This design was run with modified .lib files in place of the original ASAP7 PDK's. Gate delays, capacitances and power were changed (see the excerpt below), so these are not the results of the original ASAP7. The PDK's .lef, .gds and wire RC files are unchanged.

===== config.mk =====
export PLATFORM = asap7
export DESIGN_NAME = shift_reg_univ
export DESIGN_NICKNAME = d
export VERILOG_FILES = /design/src/rtl/shift_reg_univ.sv
export SDC_FILE = /design/constraint.sdc
export NUM_CORES = 1
export LEC_CHECK = 0
export ABC_CLOCK_PERIOD_IN_PS = 170
export BUFFER_PORTS_ARGS = -buffer_cell BUFx2_ASAP7_75t_R
export CORE_MARGIN = 3
export CORE_UTILIZATION = 35
export CORNER = TC
export CTS_BUF_LIST = BUFx2_ASAP7_75t_R
export DETAILED_ROUTE_END_ITERATION = 10
export GPL_TIMING_DRIVEN = 0
export PLACE_DENSITY = 0.62
export SETUP_SLACK_MARGIN = 50.0
export SYNTH_ARGS = -nofsm -noshare
export SYNTH_HDL_FRONTEND = slang
export SYNTH_SLANG_ARGS = --single-unit
export TC_NLDM_LIB_FILES = /design/modified/asap7sc7p5t_AO_RVT_TT_nldm_211120.lib /design/modified/asap7sc7p5t_INVBUF_RVT_TT_nldm_220122.lib /design/modified/asap7sc7p5t_OA_RVT_TT_nldm_211120.lib /design/modified/asap7sc7p5t_SIMPLE_RVT_TT_nldm_211120.lib /design/modified/asap7sc7p5t_SEQ_RVT_TT_nldm_220123.lib

===== constraint.sdc =====
# times in ps, capacitances in fF
create_clock -name clk -period 170 [get_ports clk]
set_input_delay 0 -clock clk [delete_from_list [all_inputs] [get_ports clk]]
set_output_delay 0 -clock clk [all_outputs]
set_load 2 [all_outputs]

===== src/rtl/shift_reg_univ.sv =====
// -----------------------------------------------------------------------------
// shift_reg_univ
//
// Universal shift register: DEPTH stages of WIDTH bits each. Supports hold,
// shift up (towards stage DEPTH-1), shift down (towards stage 0), rotate in
// either direction, and parallel load. A saturating fill counter tracks how
// many stages hold valid data.
//
// Parameters:
//   WIDTH  bits per stage (>= 1)
//   DEPTH  number of stages (>= 2)
//   CW     width of fill, derived from DEPTH (leave at default)
//
// Ports:
//   clk      rising-edge clock
//   rst      asynchronous active-high reset
//   clr      synchronous clear of stages and fill; independent of en
//   en       clock enable for mode operations
//   mode     00 hold, 01 shift up, 10 shift down, 11 parallel load
//   rot      in shift modes, recirculate the end stage instead of serial input
//   sin_lo   serial input into stage 0 (shift up)
//   sin_hi   serial input into stage DEPTH-1 (shift down)
//   pin      parallel load data, stage i = pin[i*WIDTH +: WIDTH]
//   pout     all stages, stage i = pout[i*WIDTH +: WIDTH]
//   sout_hi  stage DEPTH-1
//   sout_lo  stage 0
//   fill     number of valid stages, 0..DEPTH
//   full     fill == DEPTH
//
// All outputs are taken straight from flops; no input reaches an output
// combinationally.
// -----------------------------------------------------------------------------
module shift_reg_univ #(
    parameter int WIDTH = 1,
    parameter int DEPTH = 3,
    parameter int CW    = $clog2(DEPTH + 1)
) (
    input  logic                   clk,
    input  logic                   rst,
    input  logic                   clr,
    input  logic                   en,
    input  logic [1:0]             mode,
    input  logic                   rot,
    input  logic [WIDTH-1:0]       sin_lo,
    input  logic [WIDTH-1:0]       sin_hi,
    input  logic [WIDTH*DEPTH-1:0] pin,
    output logic [WIDTH*DEPTH-1:0] pout,
    output logic [WIDTH-1:0]       sout_hi,
    output logic [WIDTH-1:0]       sout_lo,
    output logic [CW-1:0]          fill,
    output logic                   full
);

    localparam int              TOTAL    = WIDTH * DEPTH;
    localparam logic [CW-1:0]   FILL_MAX = CW'(DEPTH);

    typedef enum logic [1:0] {
        MODE_HOLD = 2'b00,
        MODE_UP   = 2'b01,
        MODE_DOWN = 2'b10,
        MODE_LOAD = 2'b11
    } mode_e;

    // All stages packed into one vector: stage i lives at [i*WIDTH +: WIDTH],
    // so a shift is a single concatenation with no per-stage indexing.
    logic [TOTAL-1:0] stage_q, stage_d;
    logic [CW-1:0]    fill_q,  fill_d;
    logic             full_q,  full_d;

    logic [WIDTH-1:0] up_in;
    logic [WIDTH-1:0] down_in;
    mode_e            mode_sel;

    assign mode_sel = mode_e'(mode);

    always_comb begin
        // Value entering the vacated end stage: the opposite end when
        // rotating, otherwise the serial input for that direction.
        up_in   = rot ? stage_q[TOTAL-1 -: WIDTH] : sin_lo;
        down_in = rot ? stage_q[WIDTH-1:0]        : sin_hi;

        stage_d = stage_q;
        fill_d  = fill_q;

        if (clr) begin
            // clr discards any concurrent mode operation.
            stage_d = '0;
            fill_d  = '0;
        end else if (en) begin
            case (mode_sel)
                MODE_HOLD: begin
                end
                MODE_UP: begin
                    stage_d = {stage_q[TOTAL-WIDTH-1:0], up_in};
                    // Rotation only moves existing entries, so it adds none.
                    if (!rot && (fill_q != FILL_MAX)) begin
                        fill_d = fill_q + CW'(1);
                    end
                end
                MODE_DOWN: begin
                    stage_d = {down_in, stage_q[TOTAL-1:WIDTH]};
                    if (!rot && (fill_q != FILL_MAX)) begin
                        fill_d = fill_q + CW'(1);
                    end
                end
                MODE_LOAD: begin
                    stage_d = pin;
                    fill_d  = FILL_MAX;
                end
            endcase
        end

        // full is registered alongside fill so it changes on the same edge.
        full_d = (fill_d == FILL_MAX);
    end

    always_ff @(posedge clk or posedge rst) begin
        if (rst) begin
            stage_q <= '0;
            fill_q  <= '0;
            full_q  <= 1'b0;
        end else begin
            stage_q <= stage_d;
            fill_q  <= fill_d;
            full_q  <= full_d;
        end
    end

    assign pout    = stage_q;
    assign sout_lo = stage_q[WIDTH-1:0];
    assign sout_hi = stage_q[TOTAL-1 -: WIDTH];
    assign fill    = fill_q;
    assign full    = full_q;

endmodule

===== asap7_excerpts/config.mk =====
# From asap7/config.mk (excerpt)
# A value set with ?= is a default, which the design's own settings replace.
export DONT_USE_CELLS          = *x1p*_ASAP7* *xp*_ASAP7*
export DONT_USE_CELLS          += SDF* ICG*
export IO_PLACER_H             ?= M4
export IO_PLACER_V             ?= M5
export PLACE_DENSITY ?= 0.60
export MIN_ROUTING_LAYER       ?= M2
export MIN_CLK_ROUTING_LAYER   ?= M4
export MAX_ROUTING_LAYER       ?= M7

===== asap7_excerpts/tech.lef =====
# From asap7/lef/asap7_tech_1x_201209.lef (excerpt)
LAYER M2
  TYPE ROUTING ;
  DIRECTION HORIZONTAL ;
  WIDTH 0.018 ;
  PITCH 0.045 0.036 ;
END M2
LAYER M3
  TYPE ROUTING ;
  DIRECTION VERTICAL ;
  PITCH 0.036 ;
  WIDTH 0.018 ;
END M3
LAYER M4
  TYPE ROUTING ;
  DIRECTION HORIZONTAL ;
  PITCH 0.048 ;
  WIDTH 0.024 ;
END M4
LAYER M5
  TYPE ROUTING ;
  DIRECTION VERTICAL ;
  PITCH 0.048 ;
  WIDTH 0.024 ;
END M5
LAYER M6
  TYPE ROUTING ;
  DIRECTION HORIZONTAL ;
  PITCH 0.064 ;
  WIDTH 0.032 ;
END M6
LAYER M7
  TYPE ROUTING ;
  DIRECTION VERTICAL ;
  PITCH 0.064 ;
  WIDTH 0.032 ;
  TYPE ROUTING ;
  DIRECTION VERTICAL ;
END M7
# From asap7/lef/asap7sc7p5t_28_R_1x_220121a.lef (excerpt)
SITE asap7sc7p5t
  CLASS CORE ;
  SIZE 0.054 BY 0.270 ;
END asap7sc7p5t

===== asap7_excerpts/setRC.tcl =====
# From asap7/setRC.tcl (excerpt)
# Resistance in kohm and capacitance in fF, per um of wire. Final timing uses extracted values instead.
set_layer_rc -layer M2 -resistance 4.62311E-02 -capacitance 1.84542E-01
set_layer_rc -layer M3 -resistance 3.63251E-02 -capacitance 1.53955E-01
set_layer_rc -layer M4 -resistance 2.03083E-02 -capacitance 1.89434E-01
set_layer_rc -layer M5 -resistance 1.93005E-02 -capacitance 1.71593E-01
set_layer_rc -layer M6 -resistance 1.18619E-02 -capacitance 1.76146E-01
set_layer_rc -layer M7 -resistance 1.25311E-02 -capacitance 1.47030E-01
set_wire_rc -signal -resistance 3.23151E-02 -capacitance 1.73323E-01
set_wire_rc -clock -resistance 5.13971E-02 -capacitance 1.44549E-01

===== asap7_excerpts/modified/cells.lib =====
/* modified .lib: these are not the original PDK's values */
/* An excerpt, not the whole library; the values are the modified ones that the flow read. Cells:
   for some kinds of gate, the type with the most total area after synthesis of run 1. Some cells of
   the worst setup path after synthesis of run 1 are included. Delay tables are given for some arcs
   of that path, cut to the rows and columns near its slews and loads. Further tables are examples,
   with their first few index points only. Units and nominal conditions, the same in each file, are
   given once. Other cells, attributes and tables are omitted. */
/* /design/modified/asap7sc7p5t_AO_RVT_TT_nldm_211120.lib (modified) */
library (asap7sc7p5t_AO_RVT_TT_nldm_211120) {
  delay_model : table_lookup;
  capacitive_load_unit (1,ff);
  leakage_power_unit : "1pW";
  time_unit : "1ps";
  voltage_unit : "1V";
  input_threshold_pct_fall : 50;
  input_threshold_pct_rise : 50;
  nom_voltage : 0.7;
  output_threshold_pct_fall : 50;
  output_threshold_pct_rise : 50;
  slew_lower_threshold_pct_fall : 10;
  slew_lower_threshold_pct_rise : 10;
  slew_upper_threshold_pct_fall : 90;
  slew_upper_threshold_pct_rise : 90;
  lu_table_template (delay_template_7x7_x1) {
    variable_1 : input_net_transition;
    variable_2 : total_output_net_capacitance;
  }
  cell (AO21x1_ASAP7_75t_R) {
    area : 0.08748;
    leakage_power () {
      value : 192.919;
    }
    pin (Y) {
      direction : output;
      function : "(A1 * A2) + (B)";
      timing () {
        related_pin : "A1";
        timing_sense : positive_unate;
        timing_type : combinational;
        cell_rise (delay_template_7x7_x1) {
          index_1 ("5, 10, 20");
          index_2 ("0.72, 1.44, 2.88");
          values ( \
            "18.0065, 21.5407, 27.9627", \
            "19.203, 22.7355, 29.1516", \
            "21.4007, 24.937, 31.3662" \
          );
        }
      }
    }
    pin (A1) {
      direction : input;
      capacitance : 0.556025;
      rise_capacitance : 0.556025;
      fall_capacitance : 0.547479;
    }
    pin (A2) {
      direction : input;
      capacitance : 0.57002;
      rise_capacitance : 0.57002;
      fall_capacitance : 0.56961;
    }
    pin (B) {
      direction : input;
      capacitance : 0.570737;
      rise_capacitance : 0.56451;
      fall_capacitance : 0.570737;
    }
  }
}
/* /design/modified/asap7sc7p5t_INVBUF_RVT_TT_nldm_220122.lib (modified) */
library (asap7sc7p5t_INVBUF_RVT_TT_nldm_211120) {
  lu_table_template (delay_template_7x7_x1) {
    variable_1 : input_net_transition;
    variable_2 : total_output_net_capacitance;
  }
  power_lut_template (power_template_7x7_x1) {
    variable_1 : input_transition_time;
    variable_2 : total_output_net_capacitance;
  }
  cell (BUFx6f_ASAP7_75t_R) {
    area : 0.1458;
    leakage_power () {
      value : 871.749;
    }
    pin (Y) {
      direction : output;
      function : "A";
      timing () {
        related_pin : "A";
        timing_sense : positive_unate;
        timing_type : combinational;
        cell_fall (delay_template_7x7_x1) {
          index_1 ("5, 10, 20");
          index_2 ("2.88, 5.76");
          values ( \
            "15.6972, 17.9233", \
            "17.5089, 19.7368", \
            "21.0478, 23.2441" \
          );
        }
      }
    }
    pin (A) {
      direction : input;
      capacitance : 1.05853;
      rise_capacitance : 1.05749;
      fall_capacitance : 1.05853;
    }
  }
  cell (INVx1_ASAP7_75t_R) {
    area : 0.04374;
    leakage_power () {
      value : 140.687;
    }
    pin (Y) {
      direction : output;
      function : "!A";
      timing () {
        related_pin : "A";
        timing_sense : negative_unate;
        timing_type : combinational;
        cell_fall (delay_template_7x7_x1) {
          index_1 ("20, 40, 80");
          index_2 ("0.72, 1.44, 2.88, 5.76");
          values ( \
            "11.521, 15.2467, 20.9779, 31.5746", \
            "15.1267, 20.3178, 28.0248, 39.9559", \
            "19.7875, 27.0384, 37.8441, 53.7424" \
          );
        }
      }
      internal_power () {
        related_pin : "A";
        rise_power (power_template_7x7_x1) {
          index_1 ("5, 10");
          index_2 ("0.72, 1.44");
          values ( \
            "0.195737, 0.200859", \
            "0.187142, 0.191973" \
          );
        }
      }
    }
    pin (A) {
      direction : input;
      capacitance : 0.533138;
      rise_capacitance : 0.533138;
      fall_capacitance : 0.532896;
    }
  }
}
/* /design/modified/asap7sc7p5t_OA_RVT_TT_nldm_211120.lib (modified) */
library (asap7sc7p5t_OA_RVT_TT_nldm_211120) {
  lu_table_template (delay_template_7x7_x1) {
    variable_1 : input_net_transition;
    variable_2 : total_output_net_capacitance;
  }
  cell (OA211x2_ASAP7_75t_R) {
    area : 0.11664;
    leakage_power () {
      value : 459.493;
    }
    pin (Y) {
      direction : output;
      function : "(A1 * B * C) + (A2 * B * C)";
      timing () {
        related_pin : "A1";
        timing_sense : positive_unate;
        timing_type : combinational;
        cell_fall (delay_template_7x7_x1) {
          index_1 ("5, 10, 20");
          index_2 ("1.44, 2.88, 5.76");
          values ( \
            "29.1583, 32.803, 38.6678", \
            "30.2714, 33.8888, 39.7354", \
            "32.4266, 36.0631, 41.9308" \
          );
        }
      }
    }
    pin (A1) {
      direction : input;
      capacitance : 0.405116;
      rise_capacitance : 0.400992;
      fall_capacitance : 0.405116;
    }
    pin (A2) {
      direction : input;
      capacitance : 0.429034;
      rise_capacitance : 0.42882;
      fall_capacitance : 0.429034;
    }
    pin (B) {
      direction : input;
      capacitance : 0.326864;
      rise_capacitance : 0.326864;
      fall_capacitance : 0.321666;
    }
    pin (C) {
      direction : input;
      capacitance : 0.335697;
      rise_capacitance : 0.335697;
      fall_capacitance : 0.32856;
    }
  }
}
/* /design/modified/asap7sc7p5t_SIMPLE_RVT_TT_nldm_211120.lib (modified) */
library (asap7sc7p5t_SIMPLE_RVT_TT_nldm_211120) {
  lu_table_template (delay_template_7x7_x1) {
    variable_1 : input_net_transition;
    variable_2 : total_output_net_capacitance;
  }
  power_lut_template (power_template_7x7_x1) {
    variable_1 : input_transition_time;
    variable_2 : total_output_net_capacitance;
  }
  cell (AND2x2_ASAP7_75t_R) {
    area : 0.08748;
    leakage_power () {
      value : 375.963;
    }
    pin (Y) {
      direction : output;
      function : "(A * B)";
      timing () {
        related_pin : "A";
        timing_sense : positive_unate;
        timing_type : combinational;
        cell_fall (delay_template_7x7_x1) {
          index_1 ("20, 40");
          index_2 ("1.44, 2.88, 5.76");
          values ( \
            "17.2853, 19.4014, 22.9898", \
            "21.8009, 23.978, 27.6016" \
          );
        }
      }
      internal_power () {
        related_pin : "B";
        rise_power (power_template_7x7_x1) {
          index_1 ("5, 10, 20");
          index_2 ("1.44, 2.88");
          values ( \
            "0.161089, 0.168382", \
            "0.157978, 0.165191", \
            "0.152373, 0.156559" \
          );
        }
      }
    }
    pin (A) {
      direction : input;
      capacitance : 0.357661;
      rise_capacitance : 0.357661;
      fall_capacitance : 0.347876;
    }
    pin (B) {
      direction : input;
      capacitance : 0.389478;
      rise_capacitance : 0.389258;
      fall_capacitance : 0.389478;
    }
  }
  cell (NAND2x1_ASAP7_75t_R) {
    area : 0.08748;
    leakage_power () {
      value : 146.889;
    }
    pin (Y) {
      direction : output;
      function : "(!A) + (!B)";
      timing () {
        related_pin : "A";
        timing_sense : negative_unate;
        timing_type : combinational;
        cell_rise (delay_template_7x7_x1) {
          index_1 ("5, 10");
          index_2 ("0.72, 1.44, 2.88");
          values ( \
            "10.896, 14.0084, 20.0789", \
            "12.6971, 15.9117, 21.962" \
          );
        }
      }
    }
    pin (A) {
      direction : input;
      capacitance : 0.861459;
      rise_capacitance : 0.861459;
      fall_capacitance : 0.829955;
    }
    pin (B) {
      direction : input;
      capacitance : 0.861588;
      rise_capacitance : 0.860293;
      fall_capacitance : 0.861588;
    }
  }
  cell (NOR2x1_ASAP7_75t_R) {
    area : 0.08748;
    leakage_power () {
      value : 105.861;
    }
    pin (Y) {
      direction : output;
      function : "(!A * !B)";
      timing () {
        related_pin : "A";
        timing_sense : negative_unate;
        timing_type : combinational;
        cell_rise (delay_template_7x7_x1) {
          index_1 ("5, 10");
          index_2 ("0.72, 1.44");
          values ( \
            "7.69181, 10.017", \
            "8.93795, 11.2815" \
          );
        }
      }
    }
    pin (A) {
      direction : input;
      capacitance : 0.831129;
      rise_capacitance : 0.799907;
      fall_capacitance : 0.831129;
    }
    pin (B) {
      direction : input;
      capacitance : 0.844259;
      rise_capacitance : 0.844259;
      fall_capacitance : 0.842209;
    }
  }
  cell (OR3x1_ASAP7_75t_R) {
    area : 0.08748;
    leakage_power () {
      value : 259.808;
    }
    pin (Y) {
      direction : output;
      function : "(A) + (B) + (C)";
      timing () {
        related_pin : "A";
        timing_sense : positive_unate;
        timing_type : combinational;
        cell_rise (delay_template_7x7_x1) {
          index_1 ("5, 10");
          index_2 ("0.72, 1.44");
          values ( \
            "13.9699, 17.1832", \
            "15.7294, 18.9366" \
          );
        }
      }
    }
    pin (A) {
      direction : input;
      capacitance : 0.449547;
      rise_capacitance : 0.449547;
      fall_capacitance : 0.447953;
    }
    pin (B) {
      direction : input;
      capacitance : 0.420327;
      rise_capacitance : 0.411725;
      fall_capacitance : 0.420327;
    }
    pin (C) {
      direction : input;
      capacitance : 0.420544;
      rise_capacitance : 0.411139;
      fall_capacitance : 0.420544;
    }
  }
  cell (TIEHIx1_ASAP7_75t_R) {
    area : 0.04374;
    leakage_power () {
      value : 1.37663;
    }
    pin (H) {
      direction : output;
      function : "1";
    }
  }
  cell (XNOR2x2_ASAP7_75t_R) {
    area : 0.16038;
    leakage_power () {
      value : 605.535;
    }
    pin (Y) {
      direction : output;
      function : "(A * B) + (!A * !B)";
      timing () {
        related_pin : "A";
        timing_sense : positive_unate;
        timing_type : combinational;
        when : "B";
        cell_rise (delay_template_7x7_x1) {
          index_1 ("5, 10, 20");
          index_2 ("1.44, 2.88");
          values ( \
            "18.5456, 21.6754", \
            "19.5234, 22.6529", \
            "21.4274, 24.5464" \
          );
        }
      }
    }
    pin (A) {
      direction : input;
      capacitance : 0.651679;
      rise_capacitance : 0.648823;
      fall_capacitance : 0.651679;
    }
    pin (B) {
      direction : input;
      capacitance : 0.630033;
      rise_capacitance : 0.630033;
      fall_capacitance : 0.559966;
    }
  }
}
/* /design/modified/asap7sc7p5t_SEQ_RVT_TT_nldm_220123.lib (modified) */
library (asap7sc7p5t_SEQ_RVT_TT_nldm_220123) {
  lu_table_template (delay_template_7x7) {
    variable_1 : input_net_transition;
    variable_2 : total_output_net_capacitance;
  }
  power_lut_template (passive_power_template_7x1) {
    variable_1 : input_transition_time;
  }
  cell (DFFASRHQNx1_ASAP7_75t_R) {
    area : 0.37908;
    leakage_power () {
      value : 418.405;
    }
    pin (QN) {
      direction : output;
      function : "IQN";
      timing () {
        related_pin : "CLK";
        timing_sense : non_unate;
        timing_type : rising_edge;
        cell_rise (delay_template_7x7) {
          index_1 ("5, 10, 20");
          index_2 ("1.44, 2.88");
          values ( \
            "43.4839, 50.0512", \
            "44.8106, 51.3824", \
            "47.4076, 53.9723" \
          );
        }
      }
    }
    pin (CLK) {
      direction : input;
      capacitance : 0.439754;
      rise_capacitance : 0.439754;
      fall_capacitance : 0.438041;
      internal_power () {
        when : "(!D * !RESETN * !SETN * !QN)";
        rise_power (passive_power_template_7x1) {
          index_1 ("5, 10");
          values ( \
            "0.275024, 0.272031" \
          );
        }
      }
    }
    pin (D) {
      direction : input;
      capacitance : 0.533595;
      rise_capacitance : 0.533595;
      fall_capacitance : 0.530817;
    }
    pin (RESETN) {
      direction : input;
      capacitance : 0.7028;
      rise_capacitance : 0.7028;
      fall_capacitance : 0.700458;
    }
    pin (SETN) {
      direction : input;
      capacitance : 1.02548;
      rise_capacitance : 1.02338;
      fall_capacitance : 1.02548;
    }
    ff (IQN,IQNN) {
      clear : "!SETN";
      clocked_on : "CLK";
      next_state : "!D";
      preset : "!RESETN";
    }
  }
}

# results with the modified .lib
* The excerpt's cells in the synthesized netlist of run 1
** Cells by type
- DFFASRHQNx1 :: number 6, area 2.274 um^2
- AND2x2 :: number 7, area 0.612 um^2
- INVx1 :: number 10, area 0.437 um^2
- NAND2x1 :: number 5, area 0.437 um^2
- AO21x1 :: number 4, area 0.350 um^2
- NOR2x1 :: number 4, area 0.350 um^2
- OA211x2 :: number 3, area 0.350 um^2
- BUFx6f :: number 2, area 0.292 um^2
- OR3x1 :: number 3, area 0.262 um^2
- XNOR2x2 :: number 1, area 0.160 um^2
- TIEHIx1 :: number 1, area 0.044 um^2
- other types (11) :: number 14, area 1.560 um^2
- total :: number 60, area 7.130 um^2

* Worst setup path after synthesis of run 1, arc by arc
OpenSTA, ideal clock, no wires.
** Launch
- Kind :: flip-flop to flip-flop
- Launch clock arrival :: 0.0 ps
** Arc by arc
- DFFASRHQNx1 :: arc CLK->QN, edges rise->rise, slew at the input 0.0 ps, load capacitance 2.19 fF, arc delay 45.6 ps
- INVx1 :: arc A->Y, edges rise->fall, slew at the input 25.5 ps, load capacitance 2.82 fF, arc delay 22.7 ps
- AND2x2 :: arc A->Y, edges fall->fall, slew at the input 27.3 ps, load capacitance 0.41 fF, arc delay 17.4 ps
- OA211x2 :: arc A1->Y, edges fall->fall, slew at the input 4.8 ps, load capacitance 0.41 fF, arc delay 26.5 ps
- OA211x2 :: arc A1->Y, edges fall->fall, slew at the input 11.1 ps, load capacitance 1.06 fF, arc delay 29.5 ps
- BUFx6f :: arc A->Y, edges fall->fall, slew at the input 13.1 ps, load capacitance 0.53 fF, arc delay 16.8 ps
** End of the path
- Data arrival time :: 158.5 ps
- Required time :: 164.3 ps
- Slack :: 5.8 ps

# results with the modified .lib
==> results of run 1 <==
## critical path: stages, from the launching register on
cell and delay (ps):
DFFASRHQNx1 48, INVx2 11, OR3x1 28, AO21x1 22
OA211x2 29, BUFx6f 17
## where the power goes
part / internal, mW / switching [mW]
combinational: 0.0338 / 0.0203
sequential: 0.0309 / 0.00234
clock: 0.0168 / 0.0129
total: 0.0815 / 0.0356
## stage by stage
step	cells	power, mW	hold WS, ps	setup slack [ps]
after global routing	128	0.122	3.76	8.14
after floorplan	65	0.0642	-2.26	7.77
after global placement	112	0.0750	18.3	7.31
final	128	0.117	2.75	11.5
after detailed placement	112	0.0750	18.6	8.95
after CTS	125	0.114	1.63	10.9
## registers in the layout, summed over array words and instances (netlist names)
name  flops
full      1
pout      3
fill      2
## metal layers
layer | routed length, um | GRT usage (%)
M7 | 0 | 0
M6 | 0 | 0
M5 | 13 | 1.02
M4 | 47 | 3.08
M3 | 64 | 2.90
M2 | 61 | 3.78
## Yosys cell counts, types with 2 or more instances
| master | number |
|---|---|
| DFFASRHQNx1 | 6 |
| INVx2 | 2 |
| OA211x2 | 3 |
| BUFx2 | 2 |
| AO21x1 | 4 |
| NOR2x1 | 4 |
| NAND2x1 | 5 |
| BUFx6f | 2 |
| INVx1 | 10 |
| OR3x1 | 3 |
| AO32x1 | 2 |
| AND2x2 | 7 |
## layout make-up
| cell class | instances | area (um2) |
|---|---|---|
| buffer | 5 | 0.583 |
| tap | 30 | 0.875 |
| fill | 111 | 6.82 |
| multi-input combinational | 35 | 3.63 |
| timing repair buffer | 30 | 2.78 |
| inverter | 13 | 0.700 |
| sequential | 6 | 2.27 |
| tie | 6 | 0.262 |
| clock buffer | 3 | 0.219 |
## timing repair
action                                 4_1_cts  5_1_grt
endpoints found under the hold margin        9        0
gates resized for setup                     15        7
setup buffers                                7        3
setup endpoints to repair                   13       13
pin swaps                                    2        0
hold buffers                                 3        0
## worst max-delay path by stage
stage	slack, ps	endpoint
after global routing	8	pout[2]
after global placement	7	pout[2]
final	11	pout[2]
after detailed placement	9	pout[2]
after CTS	11	pout[2]
after floorplan	8	pout[2]
## logic make-up (layout without fill, tap and decap cells)
family	after synthesis	after routing	share of synthesized area, %
other cells	1	6	0.613
xor+xnor	1	1	2.25
flops	6	6	31.9
simple gates	20	20	24.5
compound gates	14	14	24.1
buf+inv	18	51	16.6
==> flow_summary.json, run 1 <==
{
  "fin_skew_ps": 0.0472,
  "fin_crit_ps": 159,
  "dr_total_vias": 610,
  "end_kind": "flop",
  "synth-seq-cells": 6,
  "numPortBuffers": 17,
  "cap_violations": 0,
  "cp.required_ps": 201,
  "grt_pass1_wl_um": 283,
  "yosysWarningCount": 1,
  "wl_um": 186,
  "tightest_slew_ps": 51.8,
  "relSlewSlack_pct": 83.8,
  "cp_max_fo": 2,
  "worstSetupStartpoint": "pout[1]",
  "worstPathArrival_ps": 190,
  "crit_type": "reg -> reg",
  "grt_pass1_vias": 610,
  "grt-ovfl-total": 0,
  "viasPerCell": 4.77,
  "fmax_mhz": 6310,
  "finalSetupTns_ps": 0,
  "hold_path_depth": 3,
  "dr.pass1.iters": 2,
  "dieArea_um2": 111,
  "post-route-util_pct": 62.4,
  "hold_viol": 0,
  "leakagePower_nw": 21.9,
  "drc": 0,
  "placed_area_um2": 9.51,
  "powerDensity_mw_per_mm2": 10300,
  "reg2reg_to": "pout[2]",
  "hp-start": "clr",
  "htreeDepth": 1,
  "gr-usage-all-layers_pct": 2.12,
  "postRouteAntennaNets": 0,
  "status": "complete, no violations",
  "dieWidth_um": 10.5,
  "ys_seq_area_share_pct": 31.9,
  "syn_area_um2": 7.13,
  "yosysTopAreaCellShare_pct": 31.9,
  "worstRegToRegCells": 5,
  "coreArea_um2": 18.2,
  "ios": 20,
  "dp_hpwl_um": 149,
  "drv_slew": 0,
  "synth_area_leaders": "DFFASRHQNx1 (32%), AND2x2 (8.6%), INVx1 (6.1%), NAND2x1 (6.1%), AO21x1 (4.9%)",
  "final_nets": 112,
  "cp-start-kind": "flop",
  "syn_avg_cell_area_um2": 0.119,
  "cts_tree": "done",
  "clk_pin_slew_worst_paths_ps": 12,
  "final_cell_mix": "BUFx2 (16), BUFx3 (13), BUFx6f (8)",
  "rows": 15,
  "gp_congestion": 0.463,
  "clk_latency_ps": 34,
  "final_common_cell": "BUFx2",
  "rr_startpoint": "pout[1]",
  "holdPathEnd": "fill[1]",
  "synth_cell_types": 22,
  "drtIter0Drc": 24,
  "setup_viol": 0,
  "grt_max_degree": 11,
  "syn_to_final_growth_pct": 58.9,
  "wire_per_inst_um": 1.45,
  "diodes": 0,
  "ir_drop_mv": 3.26,
  "rsz0062_at_grt": "yes",
  "drive_gt1_share_pct": 62.2,
  "async_reset_ff_share_pct": 100,
  "numCtsBuffers": 3,
  "period_share_pct": 93.3,
  "clkSinkCount": 6,
  "cts.path.max_buffers": 2,
  "min_path_type": "in -> reg",
  "final_cell_area_um2": 11.3,
  "dieHeight_um": 10.5,
  "netlist_instances": 60,
  "r2r_slack_ps": 11,
  "root_buffer": "BUFx2",
  "start_util_pct": 39.3,
  "synth_largest_area_cell": "DFFASRHQNx1",
  "yosys_most_used_dff": "DFFASRHQNx1"
}
Note: power is estimated with default switching activity, not from simulation.
==> run 2, diff against run 1 <==
--- a/config.mk
+++ b/config.mk
@@ -5,15 +5,16 @@
 export SDC_FILE = /design/constraint.sdc
 export NUM_CORES = 1
 export LEC_CHECK = 0
+export ABC_AREA = 1
 export ABC_CLOCK_PERIOD_IN_PS = 170
 export BUFFER_PORTS_ARGS = -buffer_cell BUFx2_ASAP7_75t_R
 export CORE_MARGIN = 3
-export CORE_UTILIZATION = 35
+export CORE_UTILIZATION = 45
 export CORNER = TC
 export CTS_BUF_LIST = BUFx2_ASAP7_75t_R
 export DETAILED_ROUTE_END_ITERATION = 10
 export GPL_TIMING_DRIVEN = 0
-export PLACE_DENSITY = 0.62
+export PLACE_DENSITY = 0.75
 export SETUP_SLACK_MARGIN = 50.0
 export SYNTH_ARGS = -nofsm -noshare
 export SYNTH_HDL_FRONTEND = slang
# results with the modified .lib
==> flow_summary.json, run 2 <==
{
  "synth_cell_types": 14,
  "dieWidth_um": 10.1,
  "grt-ovfl-total": 0,
  "wl_m4_um": 20,
  "syn_area_um2": 7.45,
  "crit_type": "reg -> reg",
  "period_share_pct": 78.1,
  "dr.pass1.iters": 2,
  "wl_um": 183,
  "wl_m3_um": 86,
  "dp_cells": 118,
  "status": "complete, no violations",
  "drc": 0,
  "numCtsBuffers": 3,
  "synthMostInstantiatedCell": "NOR2x1",
  "wl_m2_um": 51,
  "fmax_mhz": 7530,
  "hold_viol": 0,
  "gp_congestion": 0.484,
  "rows": 14,
  "post-route-util_pct": 75.6,
  "final_nets": 119,
  "drtIter0Drc": 7,
  "largest_reg_flops": 3,
  "numPortBuffers": 18,
  "min_path_type": "in -> reg",
  "seqCellArea_um2": 2.27,
  "gr-usage-all-layers_pct": 2.33,
  "end_kind": "flop",
  "cap_violations": 0,
  "netlist_instances": 67,
  "synth_largest_area_cell": "DFFASRHQNx1",
  "powerDensity_mw_per_mm2": 9210,
  "ir_drop_mv": 2.10,
  "wire_per_inst_um": 1.38,
  "viasPerCell": 4.70,
  "multiInputGateArea_um2": 3.99,
  "fin_crit_ps": 133,
  "ys_top_cells_by_count": "NOR2x1 (14), INVx1 (10), OAI21x1 (9)",
  "fin_skew_ps": 0.0602,
  "syn_to_final_growth_pct": 53.2,
  "n_fill_cell": 85,
  "worstPathArrival_ps": 154,
  "cp_max_fo": 2,
  "grt_max_degree": 8,
  "clk_pin_slew_worst_paths_ps": 11,
  "drive_gt1_share_pct": 48.6,
  "cp-start-kind": "flop",
  "drv_slew": 0,
  "leakagePower_nw": 21.5,
  "htreeDepth": 1,
  "yosysTopAreaCellShare_pct": 30.5,
  "syn_avg_cell_area_um2": 0.111,
  "yosysWarningCount": 1,
  "synth-seq-cells": 6,
  "dieArea_um2": 101,
  "root_buffer": "BUFx2",
  "synth_area_leaders": "DFFASRHQNx1 (31%), NOR2x1 (16%), OAI21x1 (14%), INVx2 (6.3%), INVx1 (5.9%)",
  "diodes": 0,
  "postRouteAntennaNets": 0,
  "cp.required_ps": 191,
  "ys_seq_area_share_pct": 30.5,
  "clkSinkCount": 6,
  "async_reset_ff_share_pct": 100,
  "dp_hpwl_um": 149,
  "relSlewSlack_pct": 83.6,
  "dr_total_vias": 625,
  "instances_no_fill": 133,
  "cts.path.max_buffers": 2,
  "grt_pass1_wl_um": 283,
  "start_util_pct": 49.3,
  "grt_pass1_vias": 645,
  "ios": 20,
  "p_total_mw": 0.105,
  "yosys_most_used_dff": "DFFASRHQNx1",
  "clk_latency_ps": 34,
  "final_common_cell": "BUFx2",
  "final_cell_mix": "BUFx2 (20), NOR2x1 (14), BUFx3 (11)",
  "cts_tree": "done",
  "coreArea_um2": 15.1,
  "tightest_slew_ps": 52.4,
  "rsz0062_at_grt": "yes",
  "whs_ps": 5.39,
  "finalSetupTns_ps": 0,
  "dieHeight_um": 10.1,
  "setup_viol": 0
}
run 2: cell count changes in the layout (fill, tap and decap cells not counted), sizes merged, moves of 2 or more:
cell,before,now
NOR2,4,15
OAI21,1,9
INV,13,18
AO21,4,0
AND3,0,3
OA211,3,0
OR3,3,0
AND2,7,5
AO32,2,0
BUF,38,36
NOR3,0,2
run 2: metal layers:
layer	up-vias	share of wire [%]	GRT usage [%]
M5	0	13	1.61
M6	0	0	0
M4	19	11	1.44
M3	33	47	4.78
M2	310	28	3.57
M7	-	0	0
M1	263	-	-
run 2: cells by family after synthesis:
| logic type | count (synthesis) | synth area share [%] |
|---|---|---|
| flops | 6 | 30.5 |
| compound gates | 9 | 14.1 |
| other cells | 1 | 0.587 |
| buf+inv | 21 | 16.0 |
| simple gates | 30 | 38.7 |
run 2: layout make-up:
| cell class | instances | share of cell area, % |
|---|---|---|
| repair buffers | 30 | 22.9 |
| tie cells | 6 | 2.30 |
| well taps | 28 | 7.15 |
| multi-input cells | 39 | 35.0 |
| plain buffers | 3 | 2.81 |
| flip-flops and latches | 6 | 19.9 |
| clock buffers | 3 | 1.92 |
| inverters | 18 | 8.05 |
run 2: per-stage QoR:
stage / setup WS [ps] / instance area [um2]
2_1_floorplan: 53.5 / 7.67
3_3_place_gp: 49.2 / 9.80
3_5_place_dp: 48.2 / 9.80
4_1_cts: 38.3 / 11.1
5_1_grt: 32.7 / 11.4
6_report: 37.2 / 11.4
run 2: timing repair:
item                                    in CTS  in global routing
setup buffers                                6                  1
resized for setup                           12                  4
hold buffers                                 4                  1
pin swaps                                    1                  3
endpoints found under the hold margin        9                  1
endpoints found under the setup margin       8                 13
run 2: worst paths after layout:
path                               from      end  slack, ps  depth (start not counted)
worst max-delay path            pout[0]  pout[2]         37                          5
worst min-delay path             pin[2]  pout[2]          5                          5
worst max register to register  pout[0]  pout[2]         37                          5
worst min register to register  fill[0]  fill[0]         74                          4
max in group asynchronous           rst  pout[1]        143                          4
min in group asynchronous           rst  fill[1]         16                          4
run 2: critical path, cell delays in order, from the launching register on:
cell         delay, ps
DFFASRHQNx1         48
BUFx3               24
NAND2x1              9
AND3x1              18
NOR2x1               9
OAI21x1             11
run 2: power by group:
group / switching (mW) / total [mW] / internal (mW)
Combinational: 0.0207 / 0.0446 / 0.0240
Clock: 0.0132 / 0.0300 / 0.0168
Sequential: 0.00152 / 0.0305 / 0.0290
==> run 3, diff against run 2 <==
--- a/config.mk
+++ b/config.mk
@@ -6,7 +6,7 @@
 export NUM_CORES = 1
 export LEC_CHECK = 0
 export ABC_AREA = 1
-export ABC_CLOCK_PERIOD_IN_PS = 170
+export ABC_CLOCK_PERIOD_IN_PS = 123
 export BUFFER_PORTS_ARGS = -buffer_cell BUFx2_ASAP7_75t_R
 export CORE_MARGIN = 3
 export CORE_UTILIZATION = 45
==> constraint.sdc (replaced) <==
# times in ps, capacitances in fF
create_clock -name clk -period 123 [get_ports clk]
set_input_delay 0 -clock clk [delete_from_list [all_inputs] [get_ports clk]]
set_output_delay 0 -clock clk [all_outputs]
set_load 2 [all_outputs]
# results with the modified .lib
==> flow_summary.json, run 3 (synthesized netlist as in run 2, its figures left out) <==
{
  "final_nets": 116,
  "setup_ws_ps": -8.56,
  "dieArea_um2": 101,
  "holdPathEnd": "pout[1]",
  "end_kind": "output pin",
  "hold_path_depth": 4,
  "grt_max_degree": 8,
  "min_path_type": "in -> reg",
  "fmax_mhz": 7600,
  "rows": 14,
  "reg2reg_to": "pout[1]",
  "dr.pass1.iters": 2,
  "wl_m3_um": 73,
  "dieWidth_um": 10.1,
  "drtIter0Drc": 8,
  "post-route-util_pct": 74.2,
  "period_share_pct": 107,
  "final_cell_mix": "BUFx2 (17), NOR2x1 (14), BUFx3 (11)",
  "cts.path.max_buffers": 2,
  "leakagePower_nw": 21.0,
  "gr-usage-all-layers_pct": 2.18,
  "dp_hpwl_um": 149,
  "worstPathArrival_ps": 132,
  "placed_area_um2": 9.84,
  "powerDensity_mw_per_mm2": 12700,
  "wl_m2_um": 62,
  "ir_drop_mv": 3.48,
  "drive_gt1_share_pct": 48.0,
  "clk_pin_slew_worst_paths_ps": 12,
  "largest_reg_flops": 3,
  "violations": "negative setup slack",
  "cap_violations": 0,
  "htreeDepth": 1,
  "clkSinkCount": 6,
  "numPortBuffers": 18,
  "numCtsBuffers": 3,
  "cp-start-kind": "flop",
  "hp-start": "pin[1]",
  "r2r_slack_ps": -8,
  "root_buffer": "BUFx2",
  "wl_um": 171,
  "diodes": 0,
  "wire_per_inst_um": 1.32,
  "dp_cells": 118,
  "hold_viol": 0,
  "ios": 20,
  "gp_congestion": 0.470,
  "viasPerCell": 4.56,
  "relSlewSlack_pct": 83.3,
  "dieHeight_um": 10.1,
  "status": "complete, but fails checks",
  "syn_to_final_growth_pct": 50.5,
  "fin_skew_ps": 1.92,
  "finalSetupTns_ps": -38.5,
  "start_util_pct": 49.3,
  "rr_startpoint": "pout[2]",
  "cp_max_fo": 3,
  "crit_type": "reg -> out",
  "tightest_slew_ps": 53.5,
  "dr_total_vias": 593,
  "worstRegToRegCells": 5,
  "fin_crit_ps": 132,
  "instances_no_fill": 130,
  "cts_tree": "done",
  "wl_m4_um": 13,
  "clk_latency_ps": 34,
  "final_cell_area_um2": 11.2,
  "postRouteAntennaNets": 0,
  "final_common_cell": "BUFx2",
  "drv_slew": 0,
  "grt-ovfl-total": 0,
  "grt_pass1_wl_um": 273,
  "grt_pass1_vias": 604,
  "rsz0062_at_grt": "yes",
  "drc": 0,
  "setup_viol": 6,
  "cp.required_ps": 123,
  "whs_ps": 1.72,
  "coreArea_um2": 15.1
}
-- run 3: metal layers --
metal / share of wire [%] / up-vias / global-route usage, %
M2: 36 / 294 / 3.98
M3: 43 / 25 / 3.85
M1: - / 257 / -
M6: 0 / 0 / 0
M4: 7.6 / 17 / 1.24
M5: 13 / 0 / 1.74
M7: 0 / - / 0
-- run 3: repair_timing --
action                     in CTS  in global routing
hold buffers                    4                  0
setup endpoints to repair      14                 14
hold endpoints to repair        7                  0
resized for setup              14                  2
pin swaps                       5                  4
setup buffers                   4                  1
-- run 3: through the flow --
stage	power [mW]	worst slack (ps)
finish	0.143	-8.56
global route	0.148	-14.2
CTS	0.143	-10.7
detailed placement	0.0938	1.51
global placement	0.0936	2.31
floorplan	0.0797	6.66
-- run 3: worst max-delay path, stage by stage, from the launching register on --
cell and delay (ps):
DFFASRHQNx1 48, INVx2 15, BUFx3 19, BUFx6f 15
-- run 3: final cells by class --
cell class	instances	area, um2
tie	6	0.262
clock buffer	3	0.219
buffer	3	0.321
fill	88	3.89
timing repair buffer	27	2.39
multi-input combinational	39	3.99
tap	28	0.816
sequential	6	2.27
inverter	18	0.933
-- run 3: how the worst max path moves through the flow --
| stage | cells past startpoint | to | start |
|---|---|---|---|
| finish | 3 | pout[2] | pout[2] |
| global route | 3 | pout[0] | pout[0] |
| CTS | 3 | pout[2] | pout[2] |
| detailed placement | 5 | pout[2] | pout[1] |
| global placement | 4 | pout[2] | pout[0] |
| floorplan | 4 | pout[1] | pout[2] |
-- run 3: report_power, final --
group / total, mW / internal [mW] / switching (mW)
combinational: 0.0596 / 0.0317 / 0.0279
sequential: 0.0424 / 0.0401 / 0.00226
clock: 0.0408 / 0.0232 / 0.0177
total: 0.143 / 0.0950 / 0.0478
